[config.mk]
export PLATFORM = asap7
export DESIGN_NAME = m_if_queue
export DESIGN_NICKNAME = d
export VERILOG_FILES = /design/src/rtl/m_if_queue.sv
export SDC_FILE = /design/constraint.sdc
export NUM_CORES = 1
export LEC_CHECK = 0
export BUFFER_PORTS_ARGS = -buffer_cell BUFx2_ASAP7_75t_R
export CELL_PAD_IN_SITES_DETAIL_PLACEMENT = 1
export CELL_PAD_IN_SITES_GLOBAL_PLACEMENT = 2
export CORE_MARGIN = 1
export CORE_UTILIZATION = 39
export CORNER = BC
export DETAILED_ROUTE_END_ITERATION = 6
export PLACE_DENSITY = 0.79
export SLEW_MARGIN = 20
export SYNTH_ARGS = -nofsm -noshare
export SYNTH_HDL_FRONTEND = slang
export SYNTH_SLANG_ARGS = --single-unit
[constraint.sdc]
# times in ps, capacitances in fF
create_clock -name w_clk -period 260 [get_ports w_clk]
set_input_delay 78 -clock w_clk [delete_from_list [all_inputs] [get_ports w_clk]]
set_output_delay 78 -clock w_clk [all_outputs]
set_load 2 [all_outputs]
[src/rtl/m_if_queue.sv]
// Instruction fetch stage with a prefetch queue feeding the ID stage.
// Fetch drives r_pc into an asynchronous instruction memory and captures
// {pc, ir} pairs into a small FIFO; ID drains the FIFO over valid/ready.
// A redirect from EX flushes the queue and restarts fetch at a new PC.
module m_if_queue #(
  parameter logic [31:0] RESET_PC = 32'h0,
  parameter int unsigned DEPTH    = 4
) (
  input  logic                       w_clk,
  input  logic                       w_rst_n,
  output logic [31:0]                w_imem_addr,
  input  logic [31:0]                w_imem_data,
  input  logic                       w_redirect,
  input  logic [31:0]                w_redirect_pc,
  output logic                       w_id_valid,
  input  logic                       w_id_ready,
  output logic [31:0]                w_id_ir,
  output logic [31:0]                w_id_pc,
  output logic [$clog2(DEPTH):0]     w_count
);

  localparam int unsigned PW = (DEPTH > 1) ? $clog2(DEPTH) : 1;
  localparam int unsigned CW = $clog2(DEPTH) + 1;
  localparam logic [CW-1:0] FULL_COUNT = CW'(DEPTH);

  // architectural state
  logic [31:0]   r_pc;
  logic [CW-1:0] count_q;
  logic [PW-1:0] rd_ptr;
  logic [PW-1:0] wr_ptr;

  // queue storage (not reset; only entries below count are ever observed)
  logic [31:0]   pc_mem [DEPTH];
  logic [31:0]   ir_mem [DEPTH];

  // next-state signals
  logic          not_empty;
  logic          pop;
  logic          push;
  logic [31:0]   pc_d;
  logic [CW-1:0] count_d;
  logic [PW-1:0] rd_ptr_d;
  logic [PW-1:0] wr_ptr_d;

  // low PC bits of the redirect target are dropped on load
  logic          unused_redirect_lsbs;
  assign unused_redirect_lsbs = ^w_redirect_pc[1:0];

  assign not_empty = (count_q != '0);

  // handshake qualification and next-state computation; redirect wins over everything
  always_comb begin
    pop      = 1'b0;
    push     = 1'b0;
    pc_d     = r_pc;
    count_d  = count_q;
    rd_ptr_d = rd_ptr;
    wr_ptr_d = wr_ptr;

    if (w_redirect) begin
      pc_d     = {w_redirect_pc[31:2], 2'b00};
      count_d  = '0;
      rd_ptr_d = '0;
      wr_ptr_d = '0;
    end else begin
      pop  = not_empty & w_id_ready;
      // a full queue may still accept a fetch when the head leaves on the same edge
      push = (count_q < FULL_COUNT) | pop;

      if (push) begin
        pc_d     = r_pc + 32'd4;
        wr_ptr_d = wr_ptr + PW'(1);
      end
      if (pop) begin
        rd_ptr_d = rd_ptr + PW'(1);
      end
      count_d = count_q + CW'(push) - CW'(pop);
    end
  end

  // state register with asynchronous active-low reset
  always_ff @(posedge w_clk or negedge w_rst_n) begin
    if (!w_rst_n) begin
      r_pc    <= RESET_PC;
      count_q <= '0;
      rd_ptr  <= '0;
      wr_ptr  <= '0;
    end else begin
      r_pc    <= pc_d;
      count_q <= count_d;
      rd_ptr  <= rd_ptr_d;
      wr_ptr  <= wr_ptr_d;
    end
  end

  // capture the fetched {pc, ir} pair into the tail entry
  always_ff @(posedge w_clk) begin
    if (push) begin
      pc_mem[wr_ptr] <= r_pc;
      ir_mem[wr_ptr] <= w_imem_data;
    end
  end

  // head of queue presented to ID; zeros while empty
  always_comb begin
    w_id_valid = not_empty & ~w_redirect;
    w_id_ir    = '0;
    w_id_pc    = '0;
    if (not_empty) begin
      w_id_ir = ir_mem[rd_ptr];
      w_id_pc = pc_mem[rd_ptr];
    end
  end

  assign w_imem_addr = r_pc;
  assign w_count     = count_q;

endmodule
### Word level (Yosys, flattened, before mapping)

Memory sizes are Yosys's and may differ from the RTL's.
Cells that the tools add are included.

| storage, ports and cells | value |
|---|---|
| bits in registers | 39 |
| memory bits (writable) | 256 |
| output and inout port bits | 100 |
| memories | 2 |

Memories:

| memory | depth | bits a word | read ports | clocked after memory_dff | wr ports | line | text |
|---|---|---|---|---|---|---|---|
| ir_mem | 4 | 32 | 1 | 0 | 1 | 34 | `logic [31:0] ir_mem [DEPTH];` |
| pc_mem | 4 | 32 | 1 | 0 | 1 | 33 | `logic [31:0] pc_mem [DEPTH];` |

| operators by class | value |
|---|---|
| add/sub/neg operators | 5 |
| $lt $le $gt $ge | 1 |
| multiplexer cells | 12 |
| bitwise logic cells | 4 |
| reductions and logical operators | 3 |

Operators with widths:

| kind | number |
|---|---|
| 32-bit two-way mux | 4 |
| 32-bit by 3-bit adder with 32-bit output, second input constant | 1 |
| 2-bit two-way mux | 4 |
| 2-bit by 1-bit adder with 2-bit output, second input constant | 2 |
| 2-bit nonzero test | 2 |
| 3-bit by 1-bit adder with 3-bit output | 1 |
| 3-bit < comparator, second input constant | 1 |
| 1-bit two-way mux | 3 |
| 3-bit two-way mux | 1 |
| 3-bit nonzero test | 1 |
| 3-bit by 1-bit subtractor with 3-bit output | 1 |
| 1-bit AND | 2 |
| 1-bit inverter | 1 |
| 1-bit OR | 1 |

### Longest topological paths before layout

Gate-level depths: netlist of the first run.

| logic depth | value |
|---|---|
| word-level depth | 6 |
| mapped depth | 7 |
| depth with buffers taken out | 4 |

### Worst setup path before layout of the first run

OpenSTA, ideal clock, no wires.

| path | value |
|---|---|
| path kind | input port to output port |
| start point | in w_redirect |
| end point | out w_id_valid |
| data arrival time | 176.3 ps |
| data required time | 182.0 ps |
| slack | 5.7 ps |
| stages on the path | 5 |
| buffers on the path | 3 |
| path through | INVx1 BUFx2 BUFx2 BUFx2 AND2x2 |

| on the way | value |
|---|---|
| word-level cells in the longest chain between the ends | 2 |

Ends and longest elaborated chain:

| element | line | text |
|---|---|---|
| from (decl) | 13 | `input logic w_redirect,` |
| 1-bit inverter | 106 | `w_id_valid = not_empty & ~w_redirect;` |
| 1-bit AND | 106 |  |
| to (decl) | 15 | `output logic w_id_valid,` |

No other way between the ends.

### Worst setup path after layout of the first run

| path | value |
|---|---|
| start point | reg rd_ptr[0] |
| end point | out w_id_pc[14] |

| on the way | value |
|---|---|
| word-level cells in the longest chain between the ends | 2 |

Ends and longest elaborated chain:

| element | line | text |
|---|---|---|
| from (decl) | 29 | `logic [PW-1:0] rd_ptr;` |
| from (signal assigned) | 91 | `rd_ptr <= rd_ptr_d;` |
| memory read 4 x 32 bit | n/a |  |
| 32-bit two-way mux | 109 | `if (not_empty) begin` |
| to (decl) | 18 | `output logic [31:0] w_id_pc,` |

No other way between the ends.

==> results.md, run 1 <==
Outcome:
- The run finished, with violations left.
- The final reports fail on setup timing.

Final layout:
- Of the cells placed in the final design, the portion with a size suffix greater than 1 is 41.7%.
- The final-layout fill cell count is 3274.
- The final layout contains 1813 nets.
- The growth of design area from synthesis to finish is 15.3%.
- The count of antenna diodes in the layout is 0.
- Leaving out fill and tap cells, the most frequent cells in the layout are DFFHQNx1_ASAP7_75t_R (248), NAND2x1_ASAP7_75t_R (236), OA21x2_ASAP7_75t_R (189).
- Leaving out fill and tap cells, the most frequent cell in the layout is DFFHQNx1_ASAP7_75t_R.

Power:
- The power density normalized to cell area is 26200 mW/mm².
- Summed over all nets, the switching power comes to 1.75 mW.
- The worst-case IR drop observed on VDD is 8.35 mV.
- The share of total power dissipated in combinational logic is 33.4%.
- The switching part of the total power is 29.0%.
- Sequential cells account for 45.5% of the total power.
- The internal power consumption is 4.28 mW.
- Summed over all cells, the static leakage comes to 149 nW.
- The part of the total power dissipated in the clock network is 21.1%.

Drt:
- The number of detailed-route iterations in the first pass is 4.
- Wire segments on M3 add up to 2.23 mm in the final route.
- Dividing the detail-routed wire length by the instance count gives 2.47 µm.
- Using the TritonRoute via totals, the vias-per-cell ratio works out to 7.28.
- In the final routing, the length of wire on M2 measures 2.05 mm.
- The detail route stage leaves a number of antenna-violating nets equal to 0.
- After detailed routing, the M4 layer carries 336 µm of wire.
- For this block, the initial DRC count from the detailed router was 322.
- The routed layout has 14000 vias.
- After detailed routing, the number of remaining DRC violations is 0.
- The highest layer touched by signal routing is M5.
- The final wirelength is 4.74 mm.

Timing:
- For the final routed database, the setup TNS stands at -3090 ps.
- The count of final hold-check violations is 0.
- In the post-route analysis, the smallest setup slack over all paths is -54.9 ps.
- The minimum hold slack is 23.8 ps.
- Counting I/O delays and the setup requirement, the final critical path takes 315 ps.
- Based on the critical path, the design can be clocked at up to 3.18 GHz.
- The relative max-transition margin is 57.5%.
- The worst path uses 121% of the clock period.
- The worst setup skew after layout is 5.36 ps.
- The max-slew violation count was 0.
- For the pin with the worst max-slew slack, the measured transition is 136 ps.
- Setup violations remaining at the end of the flow were counted as 63.
- Setup repair after global routing could not meet its margin everywhere.

Global routing:
- The via count of the first global-routing pass is 13000.
- Across every metal layer, demand over resource in global routing totals 8.85%.
- The largest net degree at the start of global routing is 42.
- The first global-routing pass estimated 6.97 mm of wire.
- The aggregate global routing overflow is 0.

Floorplanning:
- The floorplan step defined a core boundary enclosing 506 µm².
- The I/O pin total is 168.
- The area of the die is 607 µm².
- In this run the horizontal extent of the chip is 24.6 µm.
- From bottom edge to top edge, the die measures 24.6 µm.
- Once the floorplan was initialized, standard cells occupied 39.5% of the core.
- The floorplan has 83 rows.

Synthesis:
- Synthesis instantiated 30 different standard cells from the library.
- For this run, asynchronously set or reset flops after synthesis account for 13.0%.
- The synthesized design contains 285 register bits.
- The flip-flop cell with the highest count after synthesis is DFFHQNx1_ASAP7_75t_R.
- A synthesized cell averages 0.128 µm².
- The synthesized cell area is 200 µm².
- Sequential cells were found to cover 43.2% of the synthesized design area.
- The number of standard cells after synthesis is 1566.
- The total of warnings raised by yosys is 1.

Setup path:
- STA classifies the critical path startpoint as a register.
- The arrival time of data at the critical path endpoint is 237 ps.
- For this run, the slowest stage of the critical path takes 47 ps.
- In this run the critical register-to-register path is captured at w_imem_addr[17]$_DFFE_PN0P_.
- In this design, the largest share of critical-path delay is due to buffers and inverters.
- The largest fanout on the critical path is 12.
- The critical path goes through BUFx6f, BUFx12f, BUFx4f, OA211x2, OA21x2, BUFx3.
- The setup check on the worst reg-to-reg path leaves a slack of 33 ps.
- STA classifies the critical path endpoint as an output pin.
- The critical path starts at rd_ptr[0]$_DFFE_PN0P_.
- In this run the number of cells on the critical path is 6.
- For the worst setup path, the data required time is 182 ps.
- The buffer and inverter count on the worst path is 4.
- The worst-case reg-to-reg path depth is 6.
- The worst setup path category is reg2out.
- The startpoint of the lowest-slack register-to-register path is w_count[2]$_DFF_PN0_.
- In this run the worst setup path terminates at w_id_pc[14].
- Among all stages on the critical path, the largest delay is contributed by DFFASRHQNx1_ASAP7_75t_R.

CTS:
- The number of levels the H-tree was split into is 1.
- The source-to-sink clock delay at the later pin of the worst-skew pair is 66 ps.
- The number of hold buffers added after CTS is 0.
- TritonCTS built the clock tree.
- The tree built by TritonCTS fans out to 285 sinks.
- The register clock-pin slew on the reported worst setup and hold paths is 17 ps.
- No sink is reached through more buffers than the 3 on the longest clock path.
- The buffer cell driving the clock tree root is BUFx8_ASAP7_75t_R.
- The TritonCTS buffer count is 17.

Flow run:
- The max-cap violation count is 0.

Place:
- The routability-driven placement congestion ratio is 0.534.
- The total half-perimeter wirelength after legalization and detailed placement is 3.07 mm.
- Input and output buffers added on the ports amount to 161.

Hold path:
- In this run the worst hold path is classified as in2reg.
==> cell type report <==
cell class / instances / area [µm²] / area share [%]
flip-flops and latches: 285 / 86.3 / 37.5
clock buffers: 26 / 6.37 / 2.76
repair buffers: 246 / 26.0 / 11.3
inverters: 164 / 7.20 / 3.13
multi-input cells: 990 / 97.7 / 42.4
tie cells: 41 / 1.79 / 0.778
well taps: 166 / 4.84 / 2.10
clock inverters: 3 / 0.219 / 0.0949
==> how the worst min path moves through the flow <==
stage | startpoint | cells past startpoint | to | slack (ps)
after floorplan | pc_mem[1][10]$_DFFE_PP_ | 2 | pc_mem[1][10]$_DFFE_PP_ | 44
after global placement | pc_mem[1][30]$_DFFE_PP_ | 2 | pc_mem[1][30]$_DFFE_PP_ | 45
after detailed placement | pc_mem[3][13]$_DFFE_PP_ | 2 | pc_mem[3][13]$_DFFE_PP_ | 45
after CTS | w_redirect_pc[6] | 2 | w_imem_addr[6]$_DFFE_PN0P_ | 20
after global routing | w_redirect_pc[6] | 2 | w_imem_addr[6]$_DFFE_PN0P_ | 22
final | w_redirect_pc[3] | 2 | w_imem_addr[3]$_DFFE_PN0P_ | 24
==> synthesized netlist by cell type (24+ instances only) <==
cell / instances / area share [%]
AO21x1_ASAP7_75t_R: 145 / 6.3
AND2x2_ASAP7_75t_R: 92 / 4.0
NOR2x1_ASAP7_75t_R: 66 / 2.9
OR4x1_ASAP7_75t_R: 29 / 1.5
NAND2x1_ASAP7_75t_R: 245 / 11
DFFHQNx1_ASAP7_75t_R: 248 / 36
INVx1_ASAP7_75t_R: 164 / 3.6
BUFx2_ASAP7_75t_R: 101 / 3.7
BUFx3_ASAP7_75t_R: 24 / 1.1
DFFASRHQNx1_ASAP7_75t_R: 37 / 7.0
OA211x2_ASAP7_75t_R: 128 / 7.5
OA21x2_ASAP7_75t_R: 189 / 9.6
==> cell families (layout without fill, tap and decap cells) <==
family	count (synthesis)	in the layout	synth area share (%)
AO/OA/AOI/OAI	493	493	25.7
XOR/XNOR	15	15	1.20
buffers and inverters	289	439	8.32
flip-flops	285	285	43.2
other	2	41	0.0438
AND/OR/NAND/NOR	482	482	21.6
==> state kept, by name (all words and copies together) (netlist names) <==
name         count
w_count          3
pc_mem         120
ir_mem         128
wr_ptr           2
rd_ptr           2
w_imem_addr     30
==> metrics by stage <==
step                util [%]  area (µm²)  total power [mW]  std cells  setup slack (ps)
floorplan                  -         202              4.36       1605              5.73
global placement        42.5         215              4.64       1861              9.67
finish                  45.6         230              6.03       1921             -54.9
detailed placement      42.5         215              4.67       1861              8.72
global route            45.6         230              6.22       1921             -62.2
CTS                     44.3         224              5.96       1897             -50.2
==> timing repair <==
item / CTS / global route
setup endpoints to repair: 66 / 64
setup buffers: 7 / 6
hold endpoints to repair: 0 / 0
resized for setup: 63 / 93
pin swaps: 0 / 21
gates cloned: 1 / 18
==> power by group through the flow <==
stage               Clock [mW]  Sequential (mW)  Combinational, mW
floorplan                    0             2.76               1.60
global placement             0             2.79               1.85
detailed placement           0             2.80               1.87
CTS                       1.29             2.75               1.93
global route              1.34             2.77               2.11
finish                    1.27             2.74               2.01
==> routing by layer <==
layer | GRT usage [%] | vias up
M4 | 2.17 | 106
M3 | 17.7 | 551
M6 | 0 | 0
M7 | 0 | -
M1 | - | 5488
M2 | 21.6 | 7843
M5 | 1.59 | 0
Power figures use the tool's default switching activity.
==> run 2, diff against run 1 <==
CORE_ASPECT_RATIO = 0.9   (was unset)
==> run 2 against run 1 <==
Against the previous run: the run still ends with setup timing unresolved; sequential share of layout area about the same; non-clock buffer count is 13 higher; flip-flop and latch count unchanged; clock power decreased by 5%; final area barely moved; critical path depth fell by 1; combinational power hardly changed; hold slack improved by 1.6 ps; total power down 1.0%; cell count rose by 0.26%; clock-buffer cell count decreased by 2; critical endpoint is now w_id_ir[0]; largest cell class unchanged.
==> results.md, run 2 (same netlist as run 1, synthesis figures left out) <==
Setup path:
- The element type at the critical path start is a register.
- By startpoint and endpoint, the worst setup path is classified as reg2out.
- The arrival time of data at the critical path endpoint was 251 ps (+14 ps).
- The largest fanout on the critical path is 37 (+25).
- The worst register-to-register path begins at w_count[2]$_DFF_PN0_.
- The worst-case reg-to-reg path depth is 6 (unchanged).
- The endpoint kind of the worst setup timing path is an output pin.
- The register-to-register setup slack is 34 ps (about the same).
- The required time reported for the critical path endpoint came to 182 ps (about the same).
- The reg-to-reg endpoint is w_imem_addr[17]$_DFFE_PN0P_.
- The most critical setup path has its startpoint at rd_ptr[1]$_DFFE_PN0P_.

Timing:
- The worst setup skew after layout is 5.90 ps (+0.547 ps).
- The minimum hold slack came to 25.4 ps (+1.62 ps).
- The count of final hold-check violations is 0 (unchanged).
- The final setup violation count is 63 (unchanged).
- Setup repair after global routing could not meet its margin everywhere.
- The maximum clock frequency came to 3.04 GHz (-4.3%).
- The slew of the pin with the lowest slew margin was 152 ps (+16.3 ps).
- The part of the cycle the worst path needs is 127% (+5.4 points).
- The summed negative setup slack over all endpoints was -3389 ps (-299 ps).
- The relative max-transition margin is 52.4% (-5.1 points).
- The max-slew violation count is 0 (unchanged).
- The worst path setup slack after routing is -69.0 ps (-14.1 ps).
- The shortest clock period the worst path allows after layout came to 329 ps (+14.1 ps).

Floorplanning:
- The height of the chip is 23.5 µm (-4.7%).
- The horizontal die dimension is 25.9 µm (+5.0%).
- The number of cell rows is 79 (-4.8%).
- The I/O pin total came to 168 (unchanged).
- The area of the die is 607 µm² (about the same).
- The core outline area came to 508 µm² (+0.42%).
- The starting density of the core was 39.4% (-0.16 points).

Global routing:
- The via count of the first global-routing pass is 13300 (+2.4%).
- The all-layer global routing usage is 9.17% (+0.32 points).
- The aggregate global routing overflow is 0 (unchanged).
- The largest net degree at the start of global routing is 50 (+19%).
- The wire length of the first global-routing pass is 7.21 mm (+3.5%).

Final layout:
- The growth of design area from synthesis to finish came to 15.3% (about the same).
- The most frequent standard cell in the layout excluding fill and tap cells is DFFHQNx1_ASAP7_75t_R.
- The proportion of layout cells with a drive suffix above 1 came to 42.0% (+0.32 points).
- Ranked by flip-flop count, first place goes to ir_mem.
- The post-layout net count is 1826 (+0.72%).
- The count of antenna diodes in the layout is 0 (unchanged).
- The register area is 86.3 µm² (unchanged).
- The number of flip-flops in the largest register is 128 (unchanged).
- The final-layout fill cell count is 3194 (-2.4%).
- The library cells used most frequently in the layout, excluding fill and tap cells, are DFFHQNx1_ASAP7_75t_R (248), NAND2x1_ASAP7_75t_R (238), OA21x2_ASAP7_75t_R (189).
- The multi-input gate area in the final layout is 97.6 µm² (-0.12%).

Outcome:
- The checks that failed: setup timing.
- The flow ran to the end, but the final reports show violations.

CTS:
- The number of hold buffers added after CTS is 0 (unchanged).
- The clock net sink count is 285 (unchanged).
- The CTS tree is built.
- The source-to-sink clock delay at the later pin of the worst-skew pair is 66 ps (about the same).
- The buffer cell driving the clock tree root is BUFx8_ASAP7_75t_R.
- The number of levels the H-tree was split into was 1 (unchanged).
- The largest buffer count on any clock path is 3 (unchanged).
- The register clock-pin slew on the reported worst setup and hold paths came to 13 ps (-3 ps).
- The TritonCTS buffer count was 17 (unchanged).

Place:
- The total of buffers placed on input and output ports is 161 (unchanged).
- The routability-driven placement congestion ratio came to 0.538 (+0.60%).
- The minimum setup slack after placement is 7.23 ps (-1.49 ps).
- The total half-perimeter wirelength after legalization and detailed placement is 3.18 mm (+3.4%).

Hold path:
- For hold timing, the worst endpoint is w_imem_addr[18]$_DFFE_PN0P_.
- The startpoint identified for the worst hold timing path is w_redirect_pc[18].
- The count of cells along the worst hold path is 2 (unchanged).
- The worst hold path belongs to the class in2reg.

Power:
- The maximum resistive drop on vdd is 7.81 mV (-6.4%).
- The leakage power came to 150 nW (+0.43%).
- The power density normalized to cell area came to 25900 mW/mm² (-1.1%).

Drt:
- The number of detailed-route iterations in the first pass came to 3 (-1).
- The M3 wire length was 2.32 mm (+3.7%).
- The routed length on M4 came to 323 µm (-3.9%).
- The total vias in the final route is 14200 (+1.8%).
- The remaining routing DRC violations is 0 (unchanged).
- The number of nets still failing antenna checks after routing is 0 (unchanged).
- The routed wirelength normalized by instance count is 2.51 µm (+1.8%).
- The per-cell via count in the routed design came to 7.39 (+1.6%).
- The post-route M2 wirelength is 2.08 mm (+1.2%).
- The number of DRC violations after detailed-routing iteration 0 is 241 (-25%).
- The final wirelength is 4.84 mm (+2.1%).

Flow run:
- The max-cap violation count is 0 (unchanged).
## run 2: cell types whose count changed in the layout (fill, tap and decap cells not counted), sizes merged
cell	change
INV	+2
BUF	+11
## run 2: per-stage QoR
step	power (mW)	utilization (%)	area, µm²	cells
2_1_floorplan	4.36	-	202	1605
3_3_place_gp	4.65	42.6	216	1864
3_5_place_dp	4.68	42.6	216	1864
4_1_cts	5.95	44.7	227	1911
5_1_grt	6.16	45.4	231	1926
6_report	5.97	45.4	231	1926
## run 2: cell type report
type / count / share of cell area, %
multi-input cells: 990 / 42.3
flip-flops and latches: 285 / 37.4
repair buffers: 259 / 11.7
inverters: 164 / 3.12
clock buffers: 24 / 2.52
well taps: 158 / 2.00
tie cells: 41 / 0.778
clock inverters: 5 / 0.152
## run 2: layer usage
metal  part of all wire (%)  up-vias  track usage, %
M1                        -     5514               -
M2                       43     8044            22.4
M3                       48      571            18.5
M4                      6.7      113            2.22
M5                      2.6        0            1.53
M6                        0        0               0
M7                        0        -               0
## run 2: how the worst max path moves through the flow
stage / endpoint / slack (ps) / cells past startpoint
global route: w_id_ir[0] / -74 / 5
floorplan: w_id_valid / 6 / 5
CTS: w_id_ir[17] / -52 / 7
finish: w_id_ir[0] / -69 / 5
global placement: w_id_ir[7] / 7 / 6
detailed placement: w_id_ir[7] / 7 / 6
## run 2: worst max-delay path: stages (launching register included)
cell                     delay (ps)
DFFASRHQNx1_ASAP7_75t_R          45
INVx1_ASAP7_75t_R                15
BUFx6f_ASAP7_75t_R               19
OA211x2_ASAP7_75t_R              49
OA21x2_ASAP7_75t_R               19
BUFx2_ASAP7_75t_R                16
## run 2: timing repair
item | 4_1_cts | 5_1_grt
endpoints found under the setup margin | 64 | 67
cloned | 9 | 10
gates resized for setup | 84 | 45
pin swaps | 6 | 19
setup buffers | 9 | 6
## run 2: report_power, final
part	leakage [nW]	switching [mW]	internal, mW
Clock	5.84	0.596	0.616
Sequential	41.6	0.335	2.41
Combinational	102	0.822	1.19
Total	150	1.75	4.22
